<file path="src/rtl/matmul_apb_slave.sv">
// matmul_apb_slave: APB slave front-end of the matmul accelerator.
// Decodes CONTROL/OPERAND/FLAGS/SP regions and drives the compute core.
module matmul_apb_slave #(
  parameter int DATA_WIDTH  = 8,
  parameter int BUS_WIDTH   = 32,
  parameter int ADDR_WIDTH  = 32,
  parameter int SP_NTARGETS = 4,
  localparam int MAX_DIM = BUS_WIDTH / DATA_WIDTH,
  localparam int IW = $clog2(MAX_DIM),
  localparam int TW = $clog2(SP_NTARGETS)
) (
  input  logic                  clk_i,
  input  logic                  rst_i,
  input  logic                  psel_i,
  input  logic                  penable_i,
  input  logic                  pwrite_i,
  input  logic [MAX_DIM-1:0]    pstrb_i,
  input  logic [ADDR_WIDTH-1:0] paddr_i,
  input  logic [BUS_WIDTH-1:0]  pwdata_i,
  output logic [BUS_WIDTH-1:0]  prdata_o,
  output logic                  pready_o,
  output logic                  pslverr_o,
  output logic                  busy_o,
  output logic                  start_o,
  output logic [BUS_WIDTH-1:0]  ctrl_o,
  output logic                  op_a_we_o,
  output logic                  op_b_we_o,
  output logic [IW-1:0]         op_idx_o,
  output logic [BUS_WIDTH-1:0]  op_wdata_o,
  output logic [MAX_DIM-1:0]    op_strb_o,
  output logic                  sp_re_o,
  output logic [TW+IW-1:0]      sp_addr_o,
  input  logic [BUS_WIDTH-1:0]  sp_rdata_i,
  input  logic                  done_i,
  input  logic [BUS_WIDTH-1:0]  flags_i
);

  localparam logic [4:0] R_CTRL  = 5'h00;
  localparam logic [4:0] R_OPA   = 5'h04;
  localparam logic [4:0] R_OPB   = 5'h08;
  localparam logic [4:0] R_FLAGS = 5'h0C;
  localparam logic [4:0] R_SP    = 5'h10;

  typedef enum logic [1:0] {
    IDLE,
    ACCESS,
    SP_WAIT
  } state_e;

  state_e state_q, state_d;

  logic [BUS_WIDTH-1:0] ctrl_q, ctrl_d;
  logic [BUS_WIDTH-1:0] flags_q, flags_d;
  logic                 busy_q, busy_d;
  logic                 start_q, start_d;
  logic                 opa_we_q, opa_we_d;
  logic                 opb_we_q, opb_we_d;
  logic [IW-1:0]        op_idx_q, op_idx_d;
  logic [BUS_WIDTH-1:0] op_wdata_q, op_wdata_d;
  logic [MAX_DIM-1:0]   op_strb_q, op_strb_d;

  logic          is_ctrl, is_opa, is_opb;
  logic          is_flags, is_sp;
  logic          acc_err, wr_ok;
  logic [IW-1:0] idx;
  logic          unused_addr;

  assign is_ctrl  = (paddr_i[4:0] == R_CTRL);
  assign is_opa   = (paddr_i[4:0] == R_OPA);
  assign is_opb   = (paddr_i[4:0] == R_OPB);
  assign is_flags = (paddr_i[4:0] == R_FLAGS);
  assign is_sp    = (paddr_i[4:0] == R_SP);
  assign idx      = paddr_i[5 +: IW];

  assign unused_addr = ^paddr_i[ADDR_WIDTH-1:5+IW];

  always_comb begin
    acc_err = 1'b0;
    if (|paddr_i[1:0])
      acc_err = 1'b1;
    if (!(is_ctrl | is_opa | is_opb | is_flags | is_sp))
      acc_err = 1'b1;
    if (pwrite_i & (is_flags | is_sp))
      acc_err = 1'b1;
    if (!pwrite_i & (is_opa | is_opb))
      acc_err = 1'b1;
    if (pwrite_i & busy_q & (is_ctrl | is_opa | is_opb))
      acc_err = 1'b1;
  end

  // Only a legal SP read takes a wait state; the SP
  // memory answers one cycle after sp_re_o.
  always_comb begin
    state_d   = state_q;
    pready_o  = 1'b0;
    pslverr_o = 1'b0;
    prdata_o  = '0;
    sp_re_o   = 1'b0;
    wr_ok     = 1'b0;
    unique case (state_q)
      IDLE: begin
        if (psel_i & !penable_i)
          state_d = ACCESS;
      end
      ACCESS: begin
        if (!psel_i) begin
          state_d = IDLE;
        end else if (penable_i) begin
          if (!acc_err & !pwrite_i & is_sp) begin
            sp_re_o = 1'b1;
            state_d = SP_WAIT;
          end else begin
            pready_o  = 1'b1;
            pslverr_o = acc_err;
            wr_ok     = pwrite_i & !acc_err;
            state_d   = IDLE;
            if (!pwrite_i & !acc_err)
              prdata_o = is_ctrl ? ctrl_q : flags_q;
          end
        end
      end
      SP_WAIT: begin
        state_d = IDLE;
        if (psel_i) begin
          pready_o = 1'b1;
          prdata_o = sp_rdata_i;
        end
      end
      default: state_d = IDLE;
    endcase
  end

  always_comb begin
    ctrl_d = ctrl_q;
    if (wr_ok & is_ctrl) begin
      for (int e = 0; e < MAX_DIM; e++) begin
        if (pstrb_i[e])
          ctrl_d[e*DATA_WIDTH +: DATA_WIDTH] =
            pwdata_i[e*DATA_WIDTH +: DATA_WIDTH];
      end
    end
    ctrl_d[0] = 1'b0;
    start_d = wr_ok & is_ctrl & pstrb_i[0] & pwdata_i[0];
    // A new run started in the done cycle keeps busy set.
    busy_d  = start_d ? 1'b1 : (done_i ? 1'b0 : busy_q);
    flags_d = done_i ? flags_i : flags_q;
    opa_we_d   = wr_ok & is_opa & (|pstrb_i);
    opb_we_d   = wr_ok & is_opb & (|pstrb_i);
    op_idx_d   = op_idx_q;
    op_wdata_d = op_wdata_q;
    op_strb_d  = op_strb_q;
    if (wr_ok & (is_opa | is_opb)) begin
      op_idx_d   = idx;
      op_wdata_d = pwdata_i;
      op_strb_d  = pstrb_i;
    end
  end

  always_ff @(posedge clk_i) begin
    if (rst_i) begin
      state_q    <= IDLE;
      ctrl_q     <= '0;
      flags_q    <= '0;
      busy_q     <= 1'b0;
      start_q    <= 1'b0;
      opa_we_q   <= 1'b0;
      opb_we_q   <= 1'b0;
      op_idx_q   <= '0;
      op_wdata_q <= '0;
      op_strb_q  <= '0;
    end else begin
      state_q    <= state_d;
      ctrl_q     <= ctrl_d;
      flags_q    <= flags_d;
      busy_q     <= busy_d;
      start_q    <= start_d;
      opa_we_q   <= opa_we_d;
      opb_we_q   <= opb_we_d;
      op_idx_q   <= op_idx_d;
      op_wdata_q <= op_wdata_d;
      op_strb_q  <= op_strb_d;
    end
  end

  assign sp_addr_o  = sp_re_o ? {ctrl_q[4 +: TW], idx} : '0;
  assign ctrl_o     = ctrl_q;
  assign busy_o     = busy_q;
  assign start_o    = start_q;
  assign op_a_we_o  = opa_we_q;
  assign op_b_we_o  = opb_we_q;
  assign op_idx_o   = op_idx_q;
  assign op_wdata_o = op_wdata_q;
  assign op_strb_o  = op_strb_q;

endmodule

</file>
<file path="config.mk">
export PLATFORM = ihp-sg13g2
export DESIGN_NAME = matmul_apb_slave
export DESIGN_NICKNAME = d
export VERILOG_FILES = /design/src/rtl/matmul_apb_slave.sv
export SDC_FILE = /design/constraint.sdc
export NUM_CORES = 1
export LEC_CHECK = 0
export ABC_CLOCK_PERIOD_IN_PS = 1100
export BUFFER_PORTS_ARGS = -buffer_cell sg13g2_buf_4
export CAP_MARGIN = 10
export CELL_PAD_IN_SITES_DETAIL_PLACEMENT = 0
export CELL_PAD_IN_SITES_GLOBAL_PLACEMENT = 1
export CORE_MARGIN = 24
export CORE_UTILIZATION = 35
export CTS_BUF_LIST = sg13g2_buf_8
export CTS_CLUSTER_SIZE = 6
export DETAILED_ROUTE_END_ITERATION = 16
export PLACE_DENSITY = 0.85
export SKIP_CTS_REPAIR_TIMING = 1
export SLEW_MARGIN = 20
export SYNTH_ARGS = -nofsm -noshare
export SYNTH_HDL_FRONTEND = slang
export SYNTH_SLANG_ARGS = --single-unit
</file>
<file path="constraint.sdc">
create_clock -name clk_i -period 1.1 [get_ports clk_i]
set_input_delay 0 -clock clk_i [delete_from_list [all_inputs] [get_ports clk_i]]
set_output_delay 0 -clock clk_i [all_outputs]
set_load 0.02 [all_outputs]
</file>
* After elaboration in Yosys (flattened, before gate mapping) *
Cells that the tools add are included.
W data, S select, Z words.

word-level totals
  bits in registers = 108
  input port bits = 138
  output and inout bits = 113
  logic and storage cells = 94

cells by class
  equality and inequality tests = 8
  muxes and demuxes = 37
  bitwise gates (word level) = 22
  reductions and logical operators = 13

operators with widths
  kind                  number
  $mux W32              6
  $pmux W32 S2          1
  $mux W1               23
  $and A1 B1 Y1         16
  $eq A5 B4 Y1 const B  2
  $reduce_and A2 Y1     5
  $mux W2               4
  $or A1 B1 Y1          6
  $eq A5 B3 Y1 const B  1
  $eq A5 B5 Y1 const B  1
  $logic_not A5 Y1      1
  $mux W4               1
  $pmux W2 S2           1
  $reduce_or A4 Y1      1
  $logic_not A1 Y1      3
  $ne A3 B3 Y1 const B  1
  $eq A2 B1 Y1 const B  1
  $eq A2 B2 Y1 const B  1
  $logic_not A2 Y1      1
  $ne A2 B2 Y1 const B  1
  $pmux W1 S2           1
  $reduce_bool A2 Y1    1
  $reduce_or A2 Y1      1

* Depth between registers and ports, before layout *
Gate-level depths: netlist of the first run.

  depth after elaboration = 20
  depth in mapped cells = 7
  mapped depth without buffers = 4

* Worst setup path after synthesis of the first run *
Ideal clock, no wire load.

  path type = register to register
  from = reg busy_q (netlist: busy_o)
  to = reg op_wdata_q[0] (netlist: op_wdata_o[0])
  setup time = 0.122 ns
  arrival = 1.029 ns
  required time = 0.978 ns
  path slack = -0.051 ns
  cell stages (with the launch flop) = 8
  buffers on the path = 3
  clock period less this slack = 1.151 ns
  cell sequence = dfrbpq_1 nor2b_2 nand4_1 buf_4 nor4_2 buf_8 buf_8 mux2_1

between the ends
  word-level cells in the longest chain between the ends = 11
  elaborated cells between the ends (all ways) = 12
  those cells by class = mux: 5; bitwise: 6; reduce/logical: 1

RTL lines
  item                           line      RTL
  from (decl)                    54        logic busy_q, busy_d;
  from (signal assigned)         175       busy_q <= busy_d;
  $and A1 B1 Y1 * (2 in series)  87        if (pwrite_i & busy_q & (is_ctrl | is_opa | is_opb))
  $mux W1 *                      87
  $logic_not A1 Y1 *             109, 115
  $and A1 B1 Y1 (2 in series)    109       if (!acc_err & !pwrite_i & is_sp) begin
  $mux W1 *                      109
  $mux W1 *                      108       end else if (penable_i) begin
  $mux W1 *                      106       if (!psel_i) begin
  $mux W1 *                      100       unique case (state_q)
  $and A1 B1 Y1 *                152       if (wr_ok & (is_opa | is_opb)) begin
  to (signal assigned)           180       op_wdata_q <= op_wdata_d;
  to (decl)                      59        logic [BUS_WIDTH-1:0] op_wdata_q, op_wdata_d;

Mark *: on every way between the ends. The rest lies on a longest branch, timed or not.
A chain may end at the register's enable or synchronous reset.

* Final worst setup path of the first run *
  from = reg state_q[1]
  to = out prdata_o[30]

between the ends
  word-level cells in the longest chain between the ends = 2
  elaborated cells between the ends (all ways) = 3
  those cells by class = eq/ne: 2; mux: 1

RTL lines
  item                                          line  RTL
  from (decl)                                   50    state_e state_q, state_d;
  from (signal assigned)                        172   state_q <= state_d;
  $eq A2 B2 Y1 or $eq A2 B1 Y1 (tied branches)  100
  $pmux W32 S2 *                                100
  to (decl)                                     20    output logic [BUS_WIDTH-1:0] prdata_o,

Marks and branches as above.

==> metrics, run 1 <==
status finished with violations; violated checks max-fanout violations, negative setup slack; Die Span X 221.8 µm; register area 5244 µm²; TritonCTS clock tree built; crit path time final 1.270 ns; cts bufs inserted 17; Crit Reg-Reg Startpoint state_q[1]; Setup WS post-layout -0.1696 ns; critical path arrival 1.27 ns; H-tree levels 4; count of warnings emitted by yosys 1; ranking of synthesized cells by area dfrbpq_1 (50%), mux2_1 (6.5%), nor2b_1 (6.5%), a21oi_1 (5.6%), o21ai_1 (5.5%); Worst setup EP type output pin; post-synth top area share between 40% and 50%; Worst Setup Start Kind register; Setup Viol. Count Final 67; max-fanout violation count 1; syn avg cell area ~16 µm²; routed via count a little under 6k; RSZ-0062 raised after global routing true; Worst-Margin Slew 0.2038 ns; top cells by count, synth dfrbpq_1 (107), nor2b_1 (76), nand2_1 (69); Max stage delay on crit path 0.18 ns; vias in the first global route 5,884; CP dominant cell by count buf_4; Worst EP required approximately 1.1 ns; DIE AREA ~49,000 µm²; XOR/XNOR Fraction of Synth Area 0.1373%; Cell Count, Final, Fillers Out 1,138; mux cell area share after synthesis 6.522%; post-synthesis cell type count 30; Final Skew a little under 0.007 ns; count of final hold-check violations 0; synthesized instance count 660; Rows 45; First DRT Iteration DRCs 247; Crit Path Class reg2out; IO Port Bufs 224; P_leak 944.1 nW; Area Overhead vs Synth 58.90%; starting density of the core 35.77%; DRT antenna net count 0; first-pass GRT wire length 43,780 µm; PD cells approximately 500 nW/µm²; largest family of logic cells by synthesized area simple AND/OR/NAND/NOR gates; Main synth FF type dfrbpq_1; final wirelength 31,710 µm; Ports between 200 and 300; fraction of layout cells with a size suffix above 1 25.04%; clock sinks 107; core area 29,560 µm²; Hold Crit Start psel_i; WL Metal4 approximately 550 µm; worst skew pair latency 0.24 ns; CP Cell Sequence buf_2 > nand2b_2 > nor2_2 > nand4_1 > buf_4 > buf_1 > o21ai_1 > buf_4; diode count 0; DP HPWL 25,720 µm; Global Route Usage Sum 8.125%; Compound-Gate Fraction of Synth Area approximately 15%; WL Metal2 approximately 16,000 µm; Yosys reg bits 107; Final period util 115.4%; well tap count 0; area of the multi-input gates 4714 µm²; fin area roughly 17,000 µm²; CP startpoint state_q[1]; Placed Area around 15,000 µm²; Highest Clock Rate 787.6 MHz; largest net degree at the start of global routing 17; Slew headroom around nine tenths; hold depth 4; Net count, final 1,263; DR WL Metal3 between 10,000 and 15,000 µm; clk slew on worst S/H paths 0.03 ns; Fillers 1,574; Remaining DRCs 0; Simple-Gate Fraction of Synth Area 23.29%; Worst path slowest cell dfrbpq_1; critical-path maximum fanout 7; antenna violations before repair 0; R2R depth 6; overall power 8.323 mW; area leader, netlist dfrbpq_1; dpl cells 1,024; synthesized area about 11,000 µm²; register area share after synthesis between 40% and 50%; Via-to-Cell Ratio a little over 5; Max VDD drop about 23 mV; Slew Limit Fails 0; Max-Cap Viols 0; Root Buffer buf_8; DR pass1 iterations 6; wire per inst around 28 µm; Hold Path Class in2reg; clock buffer depth 2; die height 221.8 µm; GP Congestion 0.5947; top-count cell post-synth dfrbpq_1; total gr overflow 0
[critical path, delay by kind of cell, from the launching register on]
family	cells	cell delay, ns
buf+inv	4	0.45
simple gates	3	0.28
flops	1	0.18
compound gates	1	0.14
[per-stage QoR]
| step | setup TNS [ns] | worst slack [ns] | hold slack, ns | util (%) |
|---|---|---|---|---|
| 6_report | -4.196 | -0.1696 | 0.01584 | 56.84 |
| 5_1_grt | -12.49 | -0.2680 | 0.004382 | 56.84 |
| 4_1_cts | -6.731 | -0.2521 | -0.1042 | 52.29 |
| 3_5_place_dp | -0.07406 | -0.01622 | 0.1493 | 50.66 |
| 3_3_place_gp | 0 | 0.006602 | 0.1522 | 50.66 |
| 2_1_floorplan | -0.4335 | -0.02168 | 0.05872 | - |
[cell families after synthesis]
kind of cell           count (synthesis)
other                                  2
buffers and inverters                 75
flip-flops                           107
AND/OR/NAND/NOR                      275
AO/OA/AOI/OAI                        162
multiplexers                          38
XOR/XNOR                               1
[layout by cell type (no fill, tap or decap), drive strengths merged, types with 3 or more instances in the layout]
cell | synthesis | final
tiehi | 1 | 107
nor4 | 3 | 3
mux2 | 38 | 38
a21oi | 65 | 65
nor2b | 77 | 77
a22oi | 31 | 31
nor3 | 6 | 6
and2 | 36 | 36
nand2 | 69 | 69
nand4 | 35 | 35
dfrbpq | 107 | 107
buf | 69 | 352
nand2b | 34 | 34
nor2 | 5 | 5
nand3 | 7 | 7
inv | 6 | 21
o21ai | 64 | 64
dlygate4sd3 | 0 | 74
[final timing paths]
kind | end | slack (ns)
min | state_q[0] | 0.02
max | prdata_o[30] | -0.17
min reg2reg | flags_q[20] | 0.31
max reg2reg | op_wdata_o[6] | -0.03
[metal layers]
metal	vias up	global-route usage [%]	share of wire, %
Metal3	62	14.19	47
Metal2	2592	18.58	51
Metal5	-	0	0.073
Metal1	3189	-	-
Metal4	6	0.1623	1.7
[flip-flops by register name, indices dropped and copies added (netlist names)]
signal,count
op_strb_o,4
flags_q,32
op_b_we_o,1
busy_o,1
start_o,1
ctrl_o,31
op_idx_o,2
op_wdata_o,32
state_q,2
op_a_we_o,1
[power by group]
group          switching [mW]  total (mW)  internal (mW)
registers              0.0228        5.35           5.33
logic                   0.326       0.788          0.462
clock network            1.01        2.18           1.17
[layout make-up]
cell class | instances | area share, %
tie | 108 | 4.666
clock inverter | 15 | 0.4860
timing repair buffer | 409 | 32.99
clock buffer | 17 | 2.387
inverter | 6 | 0.1944
sequential | 107 | 31.21
multi-input combinational | 476 | 28.06
Note: power is estimated with default switching activity, not from simulation.
==> run 2, diff against run 1 <==
--- a/config.mk
+++ b/config.mk
@@ -10,7 +10,7 @@
 export CAP_MARGIN = 10
 export CELL_PAD_IN_SITES_DETAIL_PLACEMENT = 0
 export CELL_PAD_IN_SITES_GLOBAL_PLACEMENT = 1
-export CORE_MARGIN = 24
+export CORE_MARGIN = 30
 export CORE_UTILIZATION = 35
 export CTS_BUF_LIST = sg13g2_buf_8
 export CTS_CLUSTER_SIZE = 6
==> run 2 against run 1 <==
  * The run ends with negative hold slack, max-fanout violations, negative setup slack unresolved
  * Worst hold slack worse by 0.057 ns
  * Global-route usage down 0.50 points
  * Clock power about the same
  * Fmax up 0.13%
  * Design area up 1.3%
  * Clock-buffer cell count unchanged
  * Clock skew down 0.0029 ns
  * Routed wire length up 7.3%
  * Register-to-register slack worse by 0.05 ns
  * Final cell count about the same
  * First-iteration DRC count down 0.81%
  * Largest power group unchanged
  * Highest routed layer unchanged
==> metrics, run 2 (same netlist as run 1, synthesis figures left out) <==
cts bufs inserted 17; antenna violations before repair 0; Crit Path Class reg2out; First DRT Iteration DRCs 245; clk slew on worst S/H paths 0.04 ns; Setup Viol. Count Final 69; diode count 0; fraction of layout cells with a size suffix above 1 25.59%; WL Metal2 17,750 µm; Root Buffer buf_8; DR pass1 iterations 6; GP Congestion between 0.6 and 0.7; Global Route Usage Sum between 7 and 8%; switching share of power 16.25%; Worst setup EP type output pin; first-pass GRT wire length 45,290 µm; core area between 20,000 and 30,000 µm²; Worst EP required between 1 and 1.5 ns; routed via count 5,998; Finished Core Util around 58%; Final Skew 0.003926 ns; Die Span X 233.8 µm; DR WL Metal3 15,660 µm; Reg power frac approximately 64%; setup_tns -6.801 ns; H-tree levels 4; Worst-Margin Slew approximately 0.22 ns; Global Route Metal2 Usage 17.66%; GR Metal4 Demand/Resource 0%; Comb power frac 9.6%; Hold Crit Start psel_i; Hold WS -0.04077 ns; crit path time final 1.268 ns; CP startpoint state_q[1]; status finished with violations; most frequent cells in the layout buf_4 (233), tiehi (107), dfrbpq_1 (106), nor2b_1 (76), dlygate4sd3_1 (75); Hold Path Class in2reg; RSZ-0062 raised after global routing true; DRT antenna net count 0; RR Endpoint op_wdata_o[18]; PD cells roughly 490 nW/µm²; largest net degree at the start of global routing 17; reg2reg setup slack -0.08 ns; critical path arrival about 1.3 ns; Area Overhead vs Synth 60.99%; Remaining DRCs 0; R2R depth 6; sw power between 1 and 1.5 mW; Worst Setup Start Kind register; Metal3 usage 13.27%; max-fanout violation count 1; starting density of the core 35.87%; WL Metal4 574 µm; P_leak 920.5 nW; commonest non-fill, non-tap cell in the layout buf_4; Slew Limit Fails 0; count of final hold-check violations 1; final wirelength roughly 34,000 µm; Net count, final 1,262; Setup WS post-layout -0.1679 ns; Max-Cap Viols 0; Max VDD drop 10.33 mV; Clock power frac 26.0%; TritonCTS clock tree built; Internal 6.967 mW; IO Port Bufs 224; die height approximately 230 µm; DIE AREA 54,660 µm²; total gr overflow 0; GR peak layer Metal2; Fillers 1,597; Ports 251; clock buffer depth 2; Slew headroom 91.15%; well tap count 0; register area ~5200 µm²; violated checks negative hold slack, max-fanout violations, negative setup slack; DP HPWL 27,180 µm; Crit Reg-Reg Startpoint state_q[1]; wire per inst 29.92 µm; Final period util 115.3%; hold depth 3; area of the multi-input gates 4714 µm²; critical-path maximum fanout 8; Highest Clock Rate 788.7 MHz; Rows 45; hold-critical path endpoint state_q[1]; Via-to-Cell Ratio 5.275; overall power 8.319 mW; vias in the first global route ~5.9k; clock sinks 107; worst skew pair latency 0.23 ns
## run 2: critical path, cell delays in order, from the launching register on
cell	delay, ns
dfrbpq_1	0.19
nand2b_2	0.14
nor2_2	0.07
nand4_1	0.12
buf_4	0.14
buf_4	0.11
o21ai_1	0.12
buf_4	0.14
## run 2: final cells by class
type	count	area share (%)
clock buffers	17	2.356
flip-flops and latches	107	30.81
tie cells	108	4.605
repair buffers	408	33.87
clock inverters	15	0.4797
inverters	6	0.1919
multi-input cells	476	27.69
## run 2: worst max path at each step
stage / endpoint / slack, ns / depth (start not counted)
detailed placement: op_wdata_o[10] / -0.01 / 6
floorplan: op_wdata_o[0] / -0.02 / 7
CTS: prdata_o[10] / -0.25 / 7
global placement: op_wdata_o[16] / -0.005 / 6
finish: prdata_o[22] / -0.17 / 7
global route: prdata_o[19] / -0.28 / 8
## run 2: power groups by stage
| stage | sequential (mW) | combinational [mW] | clock (mW) |
|---|---|---|---|
| finish | 5.35 | 0.800 | 2.17 |
| global route | 5.35 | 0.861 | 2.38 |
| CTS | 5.35 | 0.609 | 2.24 |
| detailed placement | 5.41 | 0.607 | 0 |
| global placement | 5.41 | 0.600 | 0 |
| floorplan | 5.40 | 0.273 | 0 |
## run 2: through the flow
step | cell area (µm²) | setup slack (ns) | std cells
global placement | 15030 | -0.005113 | 1023
detailed placement | 15030 | -0.01341 | 1023
CTS | 15510 | -0.2451 | 1055
floorplan | 11340 | -0.02168 | 766
global route | 17020 | -0.2850 | 1137
finish | 17020 | -0.1679 | 1137
## run 2: per-layer routing
layer | part of all wire [%] | vias up
Metal5 | 0.11 | -
Metal1 | - | 3193
Metal3 | 46 | 96
Metal4 | 1.7 | 2
Metal2 | 52 | 2707
